### src/rtl/wb_regfile_scoreboard.sv
// Write-back register file with per-register pending-write scoreboard and same-cycle read bypass.
// Latency: reads, bypass and busy/stall are combinational; commits and counter updates land at the rising clk edge.
// Backpressure: issue_stall refuses an issue whose destination counter is saturated, unless that register retires this cycle.
//
// Ports:
//   clk, rst                 rising-edge clock, asynchronous active-low reset
//   issue_valid/issue_reg    decode issues an instruction writing issue_reg; issue_stall = refused
//   RegWrite_W, MemtoReg_W,  write-back enable, result select, destination,
//   WriteReg_W, ReaData_W,   load data and ALU result from the write-back stage
//   ALUOut_W
//   Result_W                 selected write-back value (to forwarding muxes)
//   ra1/rd1/busy1,           two read ports: address, data (with bypass), outstanding-write flag
//   ra2/rd2/busy2
//   err_underflow            sticky: a retire arrived for a register with zero pending writes
module wb_regfile_scoreboard #(
    parameter int DATA_W = 32,
    parameter int ADDR_W = 5,
    parameter int CNT_W  = 2
) (
    input  logic              clk,
    input  logic              rst,
    input  logic              issue_valid,
    input  logic [ADDR_W-1:0] issue_reg,
    output logic              issue_stall,
    input  logic              RegWrite_W,
    input  logic              MemtoReg_W,
    input  logic [ADDR_W-1:0] WriteReg_W,
    input  logic [DATA_W-1:0] ReaData_W,
    input  logic [DATA_W-1:0] ALUOut_W,
    output logic [DATA_W-1:0] Result_W,
    input  logic [ADDR_W-1:0] ra1,
    input  logic [ADDR_W-1:0] ra2,
    output logic [DATA_W-1:0] rd1,
    output logic [DATA_W-1:0] rd2,
    output logic              busy1,
    output logic              busy2,
    output logic              err_underflow
);

    localparam int               NREG    = 1 << ADDR_W;
    localparam logic [CNT_W-1:0] CNT_MAX = '1;
    localparam logic [CNT_W-1:0] CNT_ONE = CNT_W'(1);

    logic [DATA_W-1:0] regs [NREG];
    logic [CNT_W-1:0]  cnt  [NREG];

    logic            wb_en;
    logic            inc;
    logic [NREG-1:0] inc_vec;
    logic [NREG-1:0] dec_vec;
    logic            hit1;
    logic            hit2;

    assign Result_W = MemtoReg_W ? ReaData_W : ALUOut_W;

    // Register 0 is hardwired: a write-back to it is neither a commit nor a retire.
    assign wb_en = RegWrite_W && (WriteReg_W != '0);

    // A saturated counter can still accept an issue when the same register
    // retires this cycle, because the net count does not change.
    assign issue_stall = issue_valid && (issue_reg != '0) &&
                         (cnt[issue_reg] == CNT_MAX) &&
                         !(wb_en && (WriteReg_W == issue_reg));

    assign inc = issue_valid && (issue_reg != '0) && !issue_stall;

    always_comb begin
        inc_vec = '0;
        dec_vec = '0;
        for (int i = 0; i < NREG; i++) begin
            inc_vec[i] = inc   && (issue_reg  == ADDR_W'(i));
            dec_vec[i] = wb_en && (WriteReg_W == ADDR_W'(i));
        end
    end

    // Register array commit.
    always_ff @(posedge clk or negedge rst) begin
        if (!rst) begin
            for (int i = 0; i < NREG; i++) begin
                regs[i] <= '0;
            end
        end else if (wb_en) begin
            regs[WriteReg_W] <= Result_W;
        end
    end

    // Pending-write counters. Issue and retire of the same register cancel;
    // a retire against an empty counter leaves it at zero.
    always_ff @(posedge clk or negedge rst) begin
        if (!rst) begin
            for (int i = 0; i < NREG; i++) begin
                cnt[i] <= '0;
            end
        end else begin
            for (int i = 0; i < NREG; i++) begin
                case ({inc_vec[i], dec_vec[i]})
                    2'b10: cnt[i] <= cnt[i] + CNT_ONE;
                    2'b01: if (cnt[i] != '0) cnt[i] <= cnt[i] - CNT_ONE;
                    default: ;
                endcase
            end
        end
    end

    always_ff @(posedge clk or negedge rst) begin
        if (!rst) begin
            err_underflow <= 1'b0;
        end else if (wb_en && (cnt[WriteReg_W] == '0)) begin
            err_underflow <= 1'b1;
        end
    end

    // wb_en already excludes register 0, so the hits are never set for ra == 0.
    assign hit1 = wb_en && (WriteReg_W == ra1);
    assign hit2 = wb_en && (WriteReg_W == ra2);

    assign rd1 = (ra1 == '0) ? '0 : (hit1 ? Result_W : regs[ra1]);
    assign rd2 = (ra2 == '0) ? '0 : (hit2 ? Result_W : regs[ra2]);

    // A retiring write is already visible through the bypass, so it no longer
    // counts as outstanding. Compared rather than subtracted so an empty
    // counter with an underflowing retire reads as not busy.
    assign busy1 = (ra1 != '0) && (cnt[ra1] > CNT_W'(hit1));
    assign busy2 = (ra2 != '0) && (cnt[ra2] > CNT_W'(hit2));

endmodule

### config.mk
export PLATFORM = asap7
export DESIGN_NAME = wb_regfile_scoreboard
export DESIGN_NICKNAME = d
export VERILOG_FILES = /design/src/rtl/wb_regfile_scoreboard.sv
export SDC_FILE = /design/constraint.sdc
export NUM_CORES = 2
export LEC_CHECK = 0
export BUFFER_PORTS_ARGS = -buffer_cell BUFx4_ASAP7_75t_R
export CORE_ASPECT_RATIO = 1.75
export CORE_MARGIN = 1
export CORE_UTILIZATION = 50
export CORNER = TC
export DETAILED_ROUTE_END_ITERATION = 10
export GPL_ROUTABILITY_DRIVEN = 0
export HOLD_SLACK_MARGIN = 12.0
export PLACE_DENSITY = 0.69
export SETUP_SLACK_MARGIN = 50.0
export SLEW_MARGIN = 5
export SYNTH_ARGS = -nofsm -noshare
export SYNTH_HDL_FRONTEND = slang
export SYNTH_SLANG_ARGS = --single-unit
### constraint.sdc
# times in ps, capacitances in fF
create_clock -name clk -period 505 [get_ports clk]
set_clock_uncertainty 15 [all_clocks]
set_input_delay 75.75 -clock clk [delete_from_list [all_inputs] [get_ports clk]]
set_output_delay 75.75 -clock clk [all_outputs]
set_load 2 [all_outputs]
[Word-level counts from Yosys, hierarchy flattened]
Cells that the tools add are included.
Word-level totals
  register bits: 1089
  bits of input ports: 89
  output and inout bits: 100
  logic and storage cells: 575
Cells by class
  $add $sub $neg: 64
  order comparisons: 7
  equal/unequal tests: 162
  mux-type cells: 90
  bitwise gates (word level): 4
  reductions and logical operators: 183
Operators by type and width (number)
  $bwmux W1024: 1
  $bmux W32 S5: 2
  $mux W32: 10
  $demux W32 S5: 1
  $eq A5 B5 Y1 const B: 32
  $pmux W2 S2: 32
  $reduce_bool A2 Y1: 64
  $eq A5 B4 Y1 const B: 16
  $mux W2: 40
  $logic_and A1 B1 Y1: 76
  $eq A2 B2 Y1 const B: 33
  $add A2 B1 Y2 const B: 32
  $eq A2 B1 Y1 const B: 32
  $ne A2 B2 Y1 const B: 32
  $reduce_and A2 Y1: 32
  $sub A2 B1 Y2 const B: 32
  $bmux W2 S5: 4
  $eq A5 B3 Y1 const B: 8
  $ge A6 B6 Y1 const B: 4
  $not A5 Y6: 4
  $eq A5 B2 Y1 const B: 4
  $logic_not A5 Y1: 4
  $reduce_bool A5 Y1: 4
  $eq A5 B5 Y1: 3
  other kinds (5): 8

[Longest topological paths before layout]
  depth in word-level cells: 13
  depth in mapped cells: 11
  mapped depth without buffers: 7

[Least setup slack after synthesis]
No wires, ideal clock.
  path type: input to output
  start: in ra2[0]
  end: out busy2
  data arrival time: 337.3 ps
  required time: 414.2 ps
  path slack: 77.0 ps
  stages: 10
  path buffers: 4
  cell sequence: BUFx3 -> BUFx3 -> BUFx3 -> BUFx2 -> NAND2x1 -> OA211x2 -> OR3x1 -> AND3x1 -> OR4x1 -> OA21x2
Between the ends
  cells in the longest elaborated chain, start to end: 6
RTL lines
  from (decl): RTL line 32  | input logic [ADDR_W-1:0] ra2,
  $not A5 Y6 (not written as such): RTL line 124  | assign busy2 = (ra2 != '0) && (cnt[ra2] > CNT_W'(hit2));
  $bmux W2 S5: RTL line 124
  $mux W2 (not written as such) (2 in series): RTL line 124
  $gt A2 B1 Y1: RTL line 124
  $logic_and A1 B1 Y1 (*): RTL line 124
  to (decl): RTL line 36  | output logic busy2,
Mark *: on every way between the ends. The rest lies on a longest branch, timed or not. The select of a mux whose other input is x is not followed.

[Final worst setup path]
  start: in ra2[1]
  end: out rd2[24]
Between the ends
  cells in the longest elaborated chain, start to end: 6
RTL lines
  $not A5 Y6 (not written as such): RTL line 118  | assign rd2 = (ra2 == '0) ? '0 : (hit2 ? Result_W : regs[ra2]);
  $bmux W32 S5: RTL line 118
  $mux W32 (not written as such) (2 in series): RTL line 118
  $mux W32: RTL line 118
  $mux W32 (*): RTL line 118
  to (decl): RTL line 34  | output logic [DATA_W-1:0] rd2,
Marked as above.

==> results.md <==
- Relative slew slack: between 10% and 20%
- Routed wl M3: between 15000 and 20000 um
- Vias in the first global route: 76929
- Stages on worst setup path: 12
- Design Area, Final: about 1200 um^2
- WP buf/inv: 5
- Final setup fails: 36
- Routed len/inst: between 3 and 4 um
- Final core occ: 57.54%
- Type of the worst setup path: primary input to output pin
- M4 wire length: a little over 7000 um
- Worst VDD drop: between 3 and 4 mV
- Seq cells post-synth: around 1100
- Post-DP HPWL: 25320 um
- Die ar.: 2298 um^2
- Die height: 62.67 um
- Final nets: between 9000 and 10000
- Crit. End Element: output pin
- Crit path launch type: primary input
- Die width: 36.67 um
- Comb pwr share: around 38%
- Root buf cell: BUFx16f
- Std cell rows: 224
- Gate count after technology mapping: roughly 8300
- CTS tree: done
- Worst Reg2Reg Path Length in Cells: 8
- Initial Util: roughly half
- Crit path cell chain: BUFx16f > BUFx12f > BUFx6f > BUFx3 > NAND2x1 > OA211x2 > OR3x1 > AND3x1 > OR3x1 > AND3x4 > AO21x1 > BUFx4f
- Setup WS post-layout: -16.30 ps
- Worst hold path type: primary input to asynchronous set/reset pin
- Total chip power: between 9 and 10 mW
- IO Port Bufs: roughly 190
- P&R area growth vs syn: 14.54%
- Period minus WS final: between 500 and 600 ps
- Worst-Skew Late Latency: between 100 and 150 ps
- DRC: 0
- YS warnings: 1
- Post-Place Cells: between 9000 and 10000
- RSZ-0062 raised after global routing: true
- Final Max Tran Viols: 0
- Int Pwr: ~6 mW
- Clk network pwr share: 24.2%
- CP dominant cell by count: OR3x1
- Finished Layout Cells: between 10000 and 15000
- Period utilisation layout: 103.2%
- First-pass GRT wire length: roughly 52000 um
- Violated checks: setup timing
- Achievable Freq: between 1500 and 2000 MHz
- Seq pwr share: a little under two fifths
- Post-Route WL: 39350 um
- Vias: around 93000
- Post-synth top area cell: DFFASRHQNx1
- Grt ovf: 0
- Crit path DAT: 431 ps
- Share of layout cells above drive strength 1: approximately 37%
- DRT iter0 DRCs: 3054
- Final hold slack: 26.19 ps
- Drt pass-1 iters: 5
- Seq/Total Area, Yosys: 38.03%
- Final Hold Viols: 0
- CTS Buf Count: 54
- Vias per inst: slightly above 9
- Worst Tran Pin Value: ~280 ps
- Synth Cell Area: 1052 um^2
- H-tree levels: 2
- Post-place setup slack: -25.61 ps
- Placed cell areas: 1130 um^2
- Pwr Density: roughly 7500 nW/um^2
- Slowest stage delay, CP: between 30 and 40 ps
- Status: finished, violations left
- Syn_area_per_cell: ~0.13 um^2
- Distinct cells, synth: 37
- TNS Setup: -229.8 ps
- Crit path max fanout: 13
- Top cells by area, synth: DFFASRHQNx1 (38%), NAND2x1 (12%), OA211x2 (11%)
- Crit path required time: 414 ps
- Critical path's top delay family: simple AND/OR/NAND/NOR gates
- WL M2: approximately 10000 um
- # diodes: 0
- Max-cap violations: 0
- GRT Overall Usage: between 10% and 20%
- I/O pin count: about 190
- Reg clk slew, reported paths: between 15 and 20 ps
- Post-route ant nets: 0
- Largest net degree at the start of global routing: between 100 and 150
- Buffer depth of the longest clock path: 3
- Switch Pwr: 2.938 mW
- CTS sink count: about 1100
- Core area: between 2000 and 2500 um^2
- CP max-delay cell: OR3x1
- Leakage: 915.0 nW
- Yosys top cell area share: about two fifths
- Switching power share of the total: 32.51%
-- kinds of logic (layout without fill, tap and decap cells) --
| kind of cell | after synthesis | after routing | share of synthesized area, % |
|---|---|---|---|
| AO/OA/AOI/OAI | 2907 | 2907 | 29.10 |
| AND/OR/NAND/NOR | 2851 | 2851 | 23.93 |
| buffers and inverters | 1469 | 1676 | 8.705 |
| flip-flops | 1055 | 1055 | 38.03 |
| XOR/XNOR | 15 | 15 | 0.2288 |
| other | 1 | 1055 | 0.004159 |
-- tightest hold or removal path: cells and delay by family --
kind / cells / cell delay [ps]
buffers and inverters: 4 / 88
-- layout make-up --
cell class	instances	area (um^2)
Clock buffer	79	27.51
Clock inverter	21	2.901
Fill cell	10915	888.9
Inverter	598	27.02
Multi-Input combinational cell	5773	563.2
Sequential cell	1055	399.9
Tap cell	561	16.36
Tie cell	1055	46.15
Timing Repair Buffer	978	121.5
-- routing by layer --
layer	track usage (%)	share of wire, %
M2	38.58	25
M7	0.2201	0.11
M4	7.414	18
M6	0.2289	0.24
M3	41.17	50
M5	6.850	5.5
-- what timing repair did --
action	in CTS	in global routing
endpoints found under the setup margin	67	67
setup buffers	144	76
pin swaps	271	179
hold buffers	3	0
cloned	2	39
gates resized for setup	184	186
endpoints found under the hold margin	196	0
-- cell usage in the layout, fill, tap and decap left out, types with 31 or more instances in the layout --
cell type / n
INVx1: 576
TIEHIx1: 1055
OA211x2: 992
AO221x1: 71
BUFx4: 134
BUFx3: 459
OR2x2: 238
NAND2x1: 1397
OR4x1: 34
OR3x1: 522
BUFx12f: 60
DFFASRHQNx1: 1055
NOR2x1: 217
BUFx10: 31
BUFx4f: 59
BUFx6f: 214
AND4x1: 33
AND2x2: 111
OA21x2: 1021
AO21x1: 727
AND3x1: 232
BUFx24: 58
-- power groups by stage --
stage                     Sequential, mW  Clock (mW)  Combinational (mW)
final                               3.42        2.19                3.43
after floorplan                     3.42           0                2.64
after CTS                           3.42        2.17                3.29
after global placement              3.50           0                3.07
after global routing                3.44        2.24                3.53
after detailed placement            3.51           0                3.10
-- cells in the mapped netlist (all sizes together) --
cell,n
DFFASRHQN,1055
TIEHI,1
NOR2,217
AND5,3
OA211,992
AOI21,2
AO21,746
AO32,22
BUF,871
OAI21,3
AND4,33
AO22,1
OA22,10
OR4,34
NOR3,1
INV,598
AND2,113
AND3,269
AOI22,14
OA21,1021
XNOR2,15
NAND2,1402
OR2,238
OAI22,19
OA33,4
AOI211,2
OR5,4
AO221,71
NAND3,14
OR3,523
-- state kept, by name, indices dropped and copies added (netlist names) --
register,cells
regs,992
cnt,62
err_underflow,1
-- worst paths after layout --
kind                                from             to  slack (ps)
max                               ra2[1]        rd2[24]         -16
min                                  rst       regs[62]          26
max reg2reg                      cnt[26]         cnt[2]         111
min reg2reg                err_underflow  err_underflow          55
max in group asynchronous            rst      regs[100]         293
min in group clk           WriteReg_W[4]  err_underflow          36
No activity file was read; power rests on OpenSTA's default activity.
